File: config.mk
export PLATFORM = ihp-sg13g2
export DESIGN_NAME = config_menu_ctrl
export DESIGN_NICKNAME = d
export VERILOG_FILES = /design/src/rtl/config_menu_ctrl.sv
export SDC_FILE = /design/constraint.sdc
export NUM_CORES = 1
export LEC_CHECK = 0
export BUFFER_PORTS_ARGS = -buffer_cell sg13g2_buf_1
export CORE_MARGIN = 20
export CORE_UTILIZATION = 35
export CTS_BUF_LIST = sg13g2_buf_4 sg13g2_buf_8
export DETAILED_ROUTE_END_ITERATION = 10
export PLACE_DENSITY = 0.66
export SLEW_MARGIN = 20
export SYNTH_ARGS = -nofsm -noshare
export SYNTH_HDL_FRONTEND = slang
export SYNTH_SLANG_ARGS = --single-unit
File: constraint.sdc
create_clock -name clk_in -period 3.55 [get_ports clk_in]
set_input_delay 0.5325 -clock clk_in [delete_from_list [all_inputs] [get_ports clk_in]]
set_output_delay 0.5325 -clock clk_in [all_outputs]
set_load 0.1 [all_outputs]
File: src/rtl/config_menu_ctrl.sv
`default_nettype none
// ============================================================================
//  Module      : config_menu_ctrl
//  Description : Configuration menu sequencer. Owns the menu cursor, holds
//                twelve option values, turns button pulses into cursor moves
//                and value edits, and keeps the on-screen option digits
//                current through the text buffer write port.
//  Revision    : 1.0  initial release
// ============================================================================
module config_menu_ctrl #(
  parameter int unsigned NUM_OPTS      = 12,
  parameter int unsigned OPT_MAX       = 9,
  parameter logic [7:0]  DIGIT_BASE    = 8'h30,
  parameter int unsigned LEFT_VAL_COL  = 18,
  parameter int unsigned RIGHT_VAL_COL = 38
) (
  input  logic        clk_in,
  input  logic        rst_n_in,
  input  logic        btn_up_in,
  input  logic        btn_down_in,
  input  logic        btn_left_in,
  input  logic        btn_right_in,
  input  logic        btn_start_in,
  output logic [3:0]  ptr_index_out,
  output logic [47:0] opt_values_out,
  output logic [9:0]  buf_write_addr_out,
  output logic [7:0]  buf_write_data_out,
  output logic        buf_write_en_out,
  output logic        config_done_out
);

  localparam logic [3:0] c_last_idx  = 4'(NUM_OPTS - 1);
  localparam logic [3:0] c_opt_max   = 4'(OPT_MAX);
  localparam logic [9:0] c_left_col  = 10'(LEFT_VAL_COL);
  localparam logic [9:0] c_right_col = 10'(RIGHT_VAL_COL);

  // WRITE is the cycle in which the button-driven buffer write is visible.
  typedef enum logic [1:0] {
    S_INIT  = 2'd0,
    S_IDLE  = 2'd1,
    S_WRITE = 2'd2,
    S_DONE  = 2'd3
  } state_t;

  state_t      r_state, w_state_nxt;
  logic [3:0]  r_init_cnt, w_init_cnt_nxt;
  logic [3:0]  r_ptr, w_ptr_nxt;
  logic [47:0] r_vals, w_vals_nxt;
  logic [9:0]  r_addr, w_addr_nxt;
  logic [7:0]  r_data, w_data_nxt;
  logic        r_we, w_we_nxt;
  logic        r_done, w_done_nxt;
  logic [3:0]  w_sel_val;
  logic [3:0]  w_init_val;

  // Buffer address of an option's digit: row*40 + col, built from shifts.
  function automatic logic [9:0] slot_addr(input logic [3:0] idx);
    logic [9:0] row;
    logic [9:0] col;
    if (idx < 4'd8) begin
      row = 10'd3 + {5'd0, idx, 1'b0};
      col = c_left_col;
    end else begin
      row = 10'd3 + {5'd0, idx - 4'd8, 1'b0};
      col = c_right_col;
    end
    return (row << 5) + (row << 3) + col;
  endfunction

  assign w_sel_val  = r_vals[{r_ptr, 2'b00} +: 4];
  assign w_init_val = r_vals[{r_init_cnt, 2'b00} +: 4];

  // State and all output registers; reset aborts any sequence in flight.
  always_ff @(posedge clk_in or negedge rst_n_in) begin
    if (!rst_n_in) begin
      r_state    <= S_INIT;
      r_init_cnt <= 4'd0;
      r_ptr      <= 4'd0;
      r_vals     <= 48'd0;
      r_addr     <= 10'd0;
      r_data     <= 8'd0;
      r_we       <= 1'b0;
      r_done     <= 1'b0;
    end else begin
      r_state    <= w_state_nxt;
      r_init_cnt <= w_init_cnt_nxt;
      r_ptr      <= w_ptr_nxt;
      r_vals     <= w_vals_nxt;
      r_addr     <= w_addr_nxt;
      r_data     <= w_data_nxt;
      r_we       <= w_we_nxt;
      r_done     <= w_done_nxt;
    end
  end

  // Next-state and next-output logic; address/data hold unless written.
  always_comb begin
    w_state_nxt    = r_state;
    w_init_cnt_nxt = r_init_cnt;
    w_ptr_nxt      = r_ptr;
    w_vals_nxt     = r_vals;
    w_addr_nxt     = r_addr;
    w_data_nxt     = r_data;
    w_we_nxt       = 1'b0;
    w_done_nxt     = 1'b0;
    case (r_state)
      S_INIT: begin
        // Paint every option digit once, buttons dropped.
        w_we_nxt   = 1'b1;
        w_addr_nxt = slot_addr(r_init_cnt);
        w_data_nxt = DIGIT_BASE + {4'd0, w_init_val};
        if (r_init_cnt == c_last_idx) begin
          w_init_cnt_nxt = 4'd0;
          w_state_nxt    = S_IDLE;
        end else begin
          w_init_cnt_nxt = r_init_cnt + 4'd1;
        end
      end
      S_IDLE: begin
        // Fixed priority: start > up > down > right > left.
        if (btn_start_in) begin
          w_done_nxt  = 1'b1;
          w_state_nxt = S_DONE;
        end else if (btn_up_in) begin
          w_ptr_nxt = (r_ptr == 4'd0) ? c_last_idx : r_ptr - 4'd1;
        end else if (btn_down_in) begin
          w_ptr_nxt = (r_ptr == c_last_idx) ? 4'd0 : r_ptr + 4'd1;
        end else if (btn_right_in) begin
          if (w_sel_val < c_opt_max) begin
            w_vals_nxt[{r_ptr, 2'b00} +: 4] = w_sel_val + 4'd1;
            w_we_nxt    = 1'b1;
            w_addr_nxt  = slot_addr(r_ptr);
            w_data_nxt  = DIGIT_BASE + {4'd0, w_sel_val + 4'd1};
            w_state_nxt = S_WRITE;
          end
        end else if (btn_left_in) begin
          if (w_sel_val != 4'd0) begin
            w_vals_nxt[{r_ptr, 2'b00} +: 4] = w_sel_val - 4'd1;
            w_we_nxt    = 1'b1;
            w_addr_nxt  = slot_addr(r_ptr);
            w_data_nxt  = DIGIT_BASE + {4'd0, w_sel_val - 4'd1};
            w_state_nxt = S_WRITE;
          end
        end
      end
      S_WRITE: begin
        // The write strobe is visible now; buttons are dropped.
        w_state_nxt = S_IDLE;
      end
      S_DONE: begin
        w_state_nxt = S_DONE;
      end
      default: begin
        w_state_nxt = S_INIT;
      end
    endcase
  end

  assign ptr_index_out      = r_ptr;
  assign opt_values_out     = r_vals;
  assign buf_write_addr_out = r_addr;
  assign buf_write_data_out = r_data;
  assign buf_write_en_out   = r_we;
  assign config_done_out    = r_done;

endmodule
`default_nettype wire

==> results_dict.tcl, run 1 <==
set metrics [dict create \
    skew_ps 5.90 \
    numCtsBuffers 17 \
    ant_nets 0 \
    synth_top_cell_area_share 0.436 \
    seq_area_frac_synth 0.436 \
    drv_fanout 1 \
    timing.hold.ws_ps 313 \
    drt_iter0_drc 167 \
    ys.flop_type "dfrbpq_1" \
    rr_startpoint "ptr_index_out[1]" \
    syn_area_um2 8090 \
    antenna_cells 0 \
    place.gp.congestion 0.521 \
    clock.fmax_mhz 363 \
    grt.total_usage 0.0651 \
    status "finished, violations left" \
    antenna_found_initial 0 \
    pwr-share-comb 0.205 \
    postCtsSetupBuffers 0 \
    post-route-drc-count 0 \
    syn_avg_cell_area_um2 20.6 \
    io_buffers 75 \
    synthCells 393 \
    pre_cts_slack_ps 853 \
    fin_ws_ps 794 \
    cp.arrival_ps 2860 \
    wire_per_inst_um 35.8 \
    peakVddDrop_v 0.00307 \
    cp.required_ps 3660 \
    synth-seq-cells 72 \
    netlist_top_cells_area "dfrbpq_1, mux2_1, mux4_1, buf_4, buf_16" \
    ff2ff_path_depth 10 \
    wirelength_mm 17.4 \
    final_layout_size_suffix_gt1_frac 0.0780 \
    min-delay-start "buf_write_addr_out[8]" \
    power_frac_seq 0.527 \
    num_io_pins 79 \
    routed_via_density 6.78 \
    start_util 0.362 \
    die_w_um 192 \
    cellPowerDensity_nw_per_um2 251 \
    die_y_um 192 \
    slew_viol_final 0 \
    p_int_uw 1650 \
    ys_top_cells_by_count "dfrbpq_1, mux2_1, buf_1" \
    h-tree-depth 4 \
    routed-via-count 3300 \
    cts_resized 0 \
    place_hpwl_mm 14.1 \
    finalSetupViolations 0 \
    ys_types 38 \
    overflow 0 \
    synth_area_leader_cell "dfrbpq_1" \
    hold_violations 0 \
    p_leak_uw 0.897 \
    nets 488 \
    grt_pass1_wl_mm 26.3 \
    holdPathStages 1 \
    yosysMostFrequentCell "dfrbpq_1" \
    tightest_slew_ps 471 \
    dieArea_um2 36900 \
    violations "max-fanout violations" \
    startpoint "ptr_index_out[1]" \
    cts_tree "built" \
    relSlewSlack 0.812 \
    power.switching_uw 520 \
    swShare 0.239 \
    period_minus_slack_ps 2760 \
    final.setup.tns_ps 0 \
    clkPwrFrac 0.268 \
    maxCapViolations 0 \
    clock_latency_ps 230 \
    critical_path_class "flip-flop to flip-flop" \
    rsz0062_at_grt "false" \
    grt_pass1_vias 3515 \
    yosysWarnings 1 \
    hp-class "flip-flop to flip-flop" \
    crit_fanout 8 \
    core_area_um2 22400 \
    clock_sinks 72 \
    cts_root_buf "buf_8" \
    cts.clk_slew.worst_paths_ps 30 \
    rows 39 \
    grt_max_degree 17 \
    tap_cells 0 \
    cp-start-kind "flip-flop" \
    utilization 0.388 \
    ctsHoldBuffers 0 \
    n_fill_cell 1404 \
    finalCritPeriodShare 0.776 \
    end_kind "flip-flop" \
    first_pass_iters 4 \
    syn_to_final_growth_pct 7.20 \
    ctsLongestPathBuffers 2 \
]
==> critical path: stages (launching register included) <==
cell,delay [ps]
dfrbpq_1,230
buf_1,200
buf_1,240
mux2_1,230
a22oi_1,200
and4_1,240
a21oi_1,110
nor4_2,330
buf_1,240
nand4_1,400
mux2_1,210
==> per-layer routing <==
metal,part of all wire,track usage,routed length [µm],vias up
Metal1,-,-,-,1665
Metal2,0.52,0.160,8970,1558
Metal3,0.46,0.106,8020,75
Metal4,0.024,0,423,2
Metal5,0.00011,0,2,-
==> per-stage QoR <==
step	total power (µW)	cells	area, µm²
after floorplan	1600	395	8100
after global placement	1600	462	8220
after detailed placement	1600	462	8220
after CTS	2180	487	8670
after global routing	2240	487	8670
final	2170	487	8670
==> layout by cell type, fill, tap and decap left out, types with 4 or more instances in the layout <==
master / synthesis / layout
and2_1: 9 / 9
nor2_1: 18 / 18
a22oi_1: 11 / 11
a221oi_1: 5 / 5
nand2b_1: 5 / 5
dfrbpq_1: 72 / 72
mux4_1: 18 / 18
mux2_1: 68 / 68
xor2_1: 4 / 4
nor3_1: 6 / 6
nand3_1: 8 / 8
buf_1: 22 / 116
nor2_2: 4 / 4
nor2b_1: 12 / 12
xnor2_1: 10 / 10
o21ai_1: 17 / 17
a21oi_1: 9 / 9
inv_1: 6 / 14
nand4_1: 16 / 16
buf_8: 6 / 17
mux2_2: 8 / 8
nand2_1: 15 / 15
==> power groups by stage <==
stage	clock (µW)	sequential, µW	combinational, µW
3_3_place_gp	0	1150	441
2_1_floorplan	0	1240	357
3_5_place_dp	0	1160	445
4_1_cts	590	1150	447
6_report	582	1140	445
5_1_grt	622	1150	471
==> state kept, by name, indices dropped and copies added (netlist names) <==
name / flops
ptr_index_out: 4
buf_write_addr_out: 8
buf_write_en_out: 1
config_done_out: 1
r_init_cnt: 4
opt_values_out: 48
buf_write_data_out: 4
r_state: 2
==> cell families after synthesis <==
family | synth area share
buffers and inverters | 0.0938
and+or+nand+nor | 0.129
other | 0.000898
muxes | 0.257
AOI/OAI and AO/OA | 0.0576
xor gates and xnor gates | 0.0251
DFF | 0.436
==> area by class of cell <==
| cell class | instances | area [µm²] | share of cell area |
|---|---|---|---|
| flip-flops and latches | 72 | 3530 | 0.407 |
| multi-input cells | 264 | 3790 | 0.438 |
| clock inverters | 8 | 43.5 | 0.00502 |
| repair buffers | 116 | 842 | 0.0971 |
| clock buffers | 17 | 401 | 0.0463 |
| tie cells | 3 | 21.8 | 0.00251 |
| inverters | 7 | 39.9 | 0.00460 |
==> path summary, 6_finish.rpt <==
kind | to | slack [ps]
setup reg to reg | opt_values_out[1] | 790
max in group asynchronous | opt_values_out[38] | 2060
setup / recovery | opt_values_out[1] | 790
min in group asynchronous | ptr_index_out[0] | 680
hold reg to reg | buf_write_addr_out[8] | 310
hold / removal | buf_write_addr_out[8] | 310
Power figures use the tool's default switching activity.
==> run 2, diff against run 1 <==
--- a/config.mk
+++ b/config.mk
@@ -5,12 +5,13 @@
 export SDC_FILE = /design/constraint.sdc
 export NUM_CORES = 1
 export LEC_CHECK = 0
+export ABC_AREA = 1
 export BUFFER_PORTS_ARGS = -buffer_cell sg13g2_buf_1
 export CORE_MARGIN = 20
 export CORE_UTILIZATION = 35
 export CTS_BUF_LIST = sg13g2_buf_4 sg13g2_buf_8
 export DETAILED_ROUTE_END_ITERATION = 10
-export PLACE_DENSITY = 0.66
+export PLACE_DENSITY = 0.68
 export SLEW_MARGIN = 20
 export SYNTH_ARGS = -nofsm -noshare
 export SYNTH_HDL_FRONTEND = slang
==> constraint.sdc (replaced) <==
create_clock -name clk_in -period 2.2 [get_ports clk_in]
set_input_delay 0.33 -clock clk_in [delete_from_list [all_inputs] [get_ports clk_in]]
set_output_delay 0.33 -clock clk_in [all_outputs]
set_load 0.1 [all_outputs]
==> run 2 against run 1 <==
Compared with the run above: the flow still finishes with violations (max-fanout violations); setup slack lost 640 ps; die area is 3.3% higher; first-iteration DRC count grew 110%; total power up 50%; final area increased by 11%; critical path type unchanged; largest cell class unchanged; largest power group unchanged.
==> results_dict.tcl, run 2 <==
set metrics [dict create \
    status "finished, violations left" \
    violations "max-fanout violations" \
    relSlewSlack 0.807 \
    maxCapViolations 0 \
    r2r_slack_ps 150 \
    die_y_um 195 \
    post-route-drc-count 0 \
    yosysMostFrequentCell "nand2_1" \
    antenna_found_initial 0 \
    overflow 0 \
    antenna_cells 0 \
    hp-class "flip-flop to flip-flop" \
    crit_fanout 8 \
    cpMostUsedCell "nand2_1" \
    synth_top_cell_area_share 0.419 \
    synth-seq-cells 72 \
    routed_via_density 6.29 \
    num_io_pins 79 \
    grt_busiest_layer "Metal2" \
    synth_area_leader_cell "dfrbpq_1" \
    finalPower_uw 3270 \
    skew_ps 6.34 \
    clock_sinks 72 \
    final_layout_size_suffix_gt1_frac 0.0699 \
    p_leak_uw 0.883 \
    cp-start-kind "flip-flop" \
    synthCells 670 \
    h-tree-depth 4 \
    syn_to_final_growth_pct 14.3 \
    yosysWarnings 1 \
    end_kind "flip-flop" \
    cts_tree "built" \
    start_util 0.361 \
    final_cell_mix "nand2_1, buf_1, nor2_1, dfrbpq_1, inv_1" \
    cp.required_ps 2310 \
    metal2_usage 0.179 \
    tap_cells 0 \
    grt.total_usage 0.0798 \
    layout_commonest_cell "nand2_1" \
    slew_viol_final 0 \
    rows 40 \
    wire_per_inst_um 29.1 \
    first_pass_iters 5 \
    nets 802 \
    n_fill_cell 1536 \
    critical_path_class "flip-flop to flip-flop" \
    hold_violations 0 \
    syn_avg_cell_area_um2 12.6 \
    wirelength_mm 23.3 \
    cp.arrival_ps 2160 \
    die_w_um 195 \
    drt_iter0_drc 359 \
    cellPowerDensity_nw_per_um2 339 \
    ctsLongestPathBuffers 2 \
    period_minus_slack_ps 2050 \
    grtUsagemetal3 0.139 \
    syn_area_um2 8430 \
    core_area_um2 23400 \
    ff2ff_path_depth 16 \
    startpoint "ptr_index_out[2]" \
    tightest_slew_ps 484 \
    slowest_delay_ps 270 \
    cts_root_buf "buf_8" \
    dieArea_um2 38100 \
    peakVddDrop_v 0.00845 \
    finalCritPeriodShare 0.930 \
    drv_fanout 1 \
    clock.fmax_mhz 489 \
    place_hpwl_mm 18.7 \
    routed-via-count 5035 \
    cts.clk_slew.worst_paths_ps 30 \
    clock_latency_ps 230 \
    slowest_stage "dfrbpq_1" \
    grt_pass1_vias 4823 \
    rr_startpoint "ptr_index_out[2]" \
    final.setup.tns_ps 0 \
    place.gp.congestion 0.523 \
    largest_reg_flops 48 \
    grtUsagemetal4 0.00499 \
    worstPathCellList "inv_1, nand2_1, nor2b_1, nand2_1, nand2_1, nor2b_1, nor2b_1, nand3_1, nand2_1, nand2_1, nand2_2, nand3_1, buf_1, nor2_2, nand2_1, nand2_1" \
    ant_nets 0 \
    rsz0062_at_grt "false" \
    grt_max_degree 17 \
    ys_top_cells_by_count "nand2_1, nor2_1, dfrbpq_1" \
    r2r-end "opt_values_out[32]" \
    numCtsBuffers 17 \
    io_buffers 75 \
    grt_pass1_wl_mm 34.1 \
    finalSetupViolations 0 \
    netlist_top_cells_area "dfrbpq_1, nand2_1, nor2_1, a22oi_1, nand3_1" \
    ys_types 29 \
    cp-endpoint "opt_values_out[32]" \
    seq_area_frac_synth 0.419 \
    ys.flop_type "dfrbpq_1" \
]
-- run 2: worst min path at each step --
stage,from,endpoint,slack [ps],cells after the start
finish,r_state[0],r_state[1],290,2
global route,btn_start_in,config_done_out,300,2
CTS,r_state[0],r_state[1],290,2
detailed placement,r_state[0],r_state[1],290,2
global placement,r_state[0],r_state[1],270,2
floorplan,r_state[0],r_state[1],260,2
-- run 2: where the power goes --
part / total [µW] / internal (µW) / switching [µW]
clock network: 946 / 572 / 373
logic: 515 / 123 / 392
registers: 1810 / 1780 / 23.3
total: 3270 / 2480 / 788
-- run 2: per-stage QoR --
stage	hold slack, ps	worst slack [ps]	instance area [µm²]	std cells	util
2_1_floorplan	259	162	8440	672	-
3_3_place_gp	267	109	9060	767	0.388
3_5_place_dp	289	37.8	9060	767	0.388
4_1_cts	292	23.4	9510	792	0.407
5_1_grt	304	0.775	9630	801	0.412
6_report	288	154	9630	801	0.412
-- run 2: logic make-up (layout without fill, tap and decap cells) --
logic type,Yosys count,after routing,share of synthesized area
AOI/OAI and AO/OA,78,78,0.0903
xor gates and xnor gates,8,8,0.0138
buffers and inverters,70,199,0.0631
DFF,72,72,0.419
other,1,3,0.000861
and+or+nand+nor,441,441,0.413
-- run 2: cell type report --
cell class	instances	area, µm²	share of cell area
multi-input combinational	527	4370	0.454
clock inverter	8	43.5	0.00452
clock buffer	17	401	0.0416
timing repair buffer	134	1030	0.107
sequential	72	3530	0.367
inverter	40	229	0.0237
tie	3	21.8	0.00226
-- run 2: metal layers --
layer,routed length [µm],vias up,share of wire
Metal1,-,2468,-
Metal5,16,-,0.00069
Metal4,1810,7,0.078
Metal3,11300,245,0.49
Metal2,10100,2315,0.43
-- run 2: critical path, delay by kind of cell (launching register included) --
family	cells	cell delay [ps]
simple gates	14	1270
buf+inv	2	400
flops	1	270
-- run 2: repair_timing --
action	CTS	global route
hold buffers	0	0
endpoints found under the hold margin	0	0
setup endpoints to repair	0	49
gates resized for setup	0	8
setup buffers	0	9
==> run 3, diff against run 2 <==
--- a/config.mk
+++ b/config.mk
@@ -11,7 +11,7 @@
 export CORE_UTILIZATION = 35
 export CTS_BUF_LIST = sg13g2_buf_4 sg13g2_buf_8
 export DETAILED_ROUTE_END_ITERATION = 10
-export PLACE_DENSITY = 0.68
+export PLACE_DENSITY = 0.66
 export SLEW_MARGIN = 20
 export SYNTH_ARGS = -nofsm -noshare
 export SYNTH_HDL_FRONTEND = slang
==> constraint.sdc (replaced) <==
create_clock -name clk_in -period 2.63 [get_ports clk_in]
set_input_delay 0.3945 -clock clk_in [delete_from_list [all_inputs] [get_ports clk_in]]
set_output_delay 0.3945 -clock clk_in [all_outputs]
set_load 0.1 [all_outputs]
==> run 3 against run 2 <==
Compared with the run above: the flow still finishes with violations (max-fanout violations); register-to-register slack gained 120 ps; final cell count shrank 1.7%; core utilization shrank 0.75 points; sequential power shrank 17%; final area shrank 1.8%; first-iteration DRC count shrank 33%; combinational power shrank 20%; worst hold slack lost 11 ps; clock-buffer cell count is the same; critical path depth shrank 2; critical path type unchanged; critical endpoint is now opt_values_out[14].
==> results_dict.tcl, run 3 (synthesis gave the netlist of run 2 again) <==
set metrics [dict create \
    critical_path_class "flip-flop to flip-flop" \
    hp-class "flip-flop to flip-flop" \
    hold_violations 0 \
    dp.cells 762 \
    syn_to_final_growth_pct 12.2 \
    cpMostUsedCell "nand2_1" \
    antenna_found_initial 0 \
    relSlewSlack 0.820 \
    p_leak_uw 0.892 \
    status "finished, violations left" \
    largest_reg_flops 48 \
    nets 788 \
    holdPathStages 2 \
    tap_cells 0 \
    period_minus_slack_ps 2360 \
    skew_ps 4.90 \
    ff2ff_path_depth 14 \
    hold_path_end "r_state[1]" \
    die_y_um 195 \
    finalCritPeriodShare 0.896 \
    r2r_slack_ps 270 \
    num_io_pins 79 \
    worstPathCellList "buf_1, nand2_1, buf_2, o21ai_1, o21ai_1, nand2_1, nand2_1, xnor2_1, nand2_1, nand2_1, nand2_1, nor2_1, nand2_1, nand2_1" \
    cts_root_buf "buf_8" \
    multi_input_area_um2 4360 \
    h-tree-depth 4 \
    drt_iter0_drc 239 \
    wirelength_mm 22.5 \
    grt_pass1_vias 4877 \
    grt.total_usage 0.0796 \
    ant_nets 0 \
    routed_via_density 6.24 \
    rows 40 \
    critPathTopFamily "simple AND/OR/NAND/NOR gates" \
    final_layout_size_suffix_gt1_frac 0.0508 \
    final_cell_mix "nand2_1, buf_1, nor2_1, dfrbpq_1, inv_1" \
    final_cells 787 \
    wire_per_inst_um 28.5 \
    antenna_cells 0 \
    routed-via-count 4913 \
    register_area_um2 3530 \
    ctsLongestPathBuffers 2 \
    slowest_stage "nand2_1" \
    cp.required_ps 2740 \
    rr_startpoint "ptr_index_out[0]" \
    clock.fmax_mhz 424 \
    grt_pass1_wl_mm 34.3 \
    clock_latency_ps 230 \
    layout_commonest_cell "nand2_1" \
    start_util 0.361 \
    maxCapViolations 0 \
    cp.arrival_ps 2460 \
    peakVddDrop_v 0.00822 \
    overflow 0 \
    postCtsSetupBuffers 0 \
    cp-start-kind "flip-flop" \
    path_buf_inv 2 \
    rsz0062_at_grt "false" \
    die_w_um 195 \
    cts_resized 0 \
    clock_sinks 72 \
    io_buffers 75 \
    slowest_delay_ps 260 \
    n_fill_cell 1555 \
    finalSetupViolations 0 \
    crit_fanout 8 \
    final.setup.tns_ps 0 \
    cts_tree "built" \
    dieArea_um2 38100 \
    r2r-end "opt_values_out[14]" \
    drv_fanout 1 \
    slew_viol_final 0 \
    min-delay-start "r_state[0]" \
    end_kind "flip-flop" \
    post-route-drc-count 0 \
    place.gp.congestion 0.532 \
    core_area_um2 23400 \
    first_pass_iters 4 \
    place_hpwl_mm 18.3 \
    ctsHoldBuffers 0 \
    tightest_slew_ps 450 \
    numCtsBuffers 17 \
    cts.clk_slew.worst_paths_ps 30 \
    violations "max-fanout violations" \
    cellPowerDensity_nw_per_um2 287 \
    grt_max_degree 17 \
]
run 3: area by class of cell:
class,instances,area share
multi-input cells,527,0.461
flip-flops and latches,72,0.373
repair buffers,120,0.0925
clock buffers,17,0.0424
inverters,40,0.0242
clock inverters,8,0.00460
tie cells,3,0.00230
run 3: worst max-delay path by stage:
stage | startpoint | to | slack [ps] | cells after the start
2_1_floorplan | ptr_index_out[0] | opt_values_out[33] | 590 | 17
3_3_place_gp | ptr_index_out[0] | opt_values_out[14] | 330 | 15
3_5_place_dp | ptr_index_out[0] | opt_values_out[28] | 330 | 16
4_1_cts | ptr_index_out[0] | opt_values_out[14] | 290 | 15
5_1_grt | ptr_index_out[0] | buf_write_addr_out[4] | 60 | 15
6_report | ptr_index_out[0] | opt_values_out[14] | 270 | 14
run 3: tightest hold or removal path: cells and delay by family, from the launching register on:
family	cells	cell delay (ps)
AOI/OAI and AO/OA	1	30
buffers and inverters	1	40
DFF	1	170
run 3: layer usage:
| layer | wire (µm) | part of all wire | global-route usage |
|---|---|---|---|
| Metal5 | 0 | 0 | 0 |
| Metal4 | 1040 | 0.046 | 0 |
| Metal3 | 10800 | 0.48 | 0.138 |
| Metal2 | 10600 | 0.47 | 0.185 |
run 3: power by group:
part,internal [µW],switching (µW)
clock network,479,309
logic,94.9,319
registers,1490,17.5
run 3: metrics by stage:
step	total power [µW]	setup slack [ps]	hold slack, ps	instance area, µm²	utilization
after floorplan	1810	592	259	8440	-
after global placement	1930	331	270	9010	0.386
after detailed placement	1930	331	276	9010	0.386
after CTS	2720	295	283	9460	0.405
after global routing	2800	62.3	312	9460	0.405
final	2710	273	278	9460	0.405
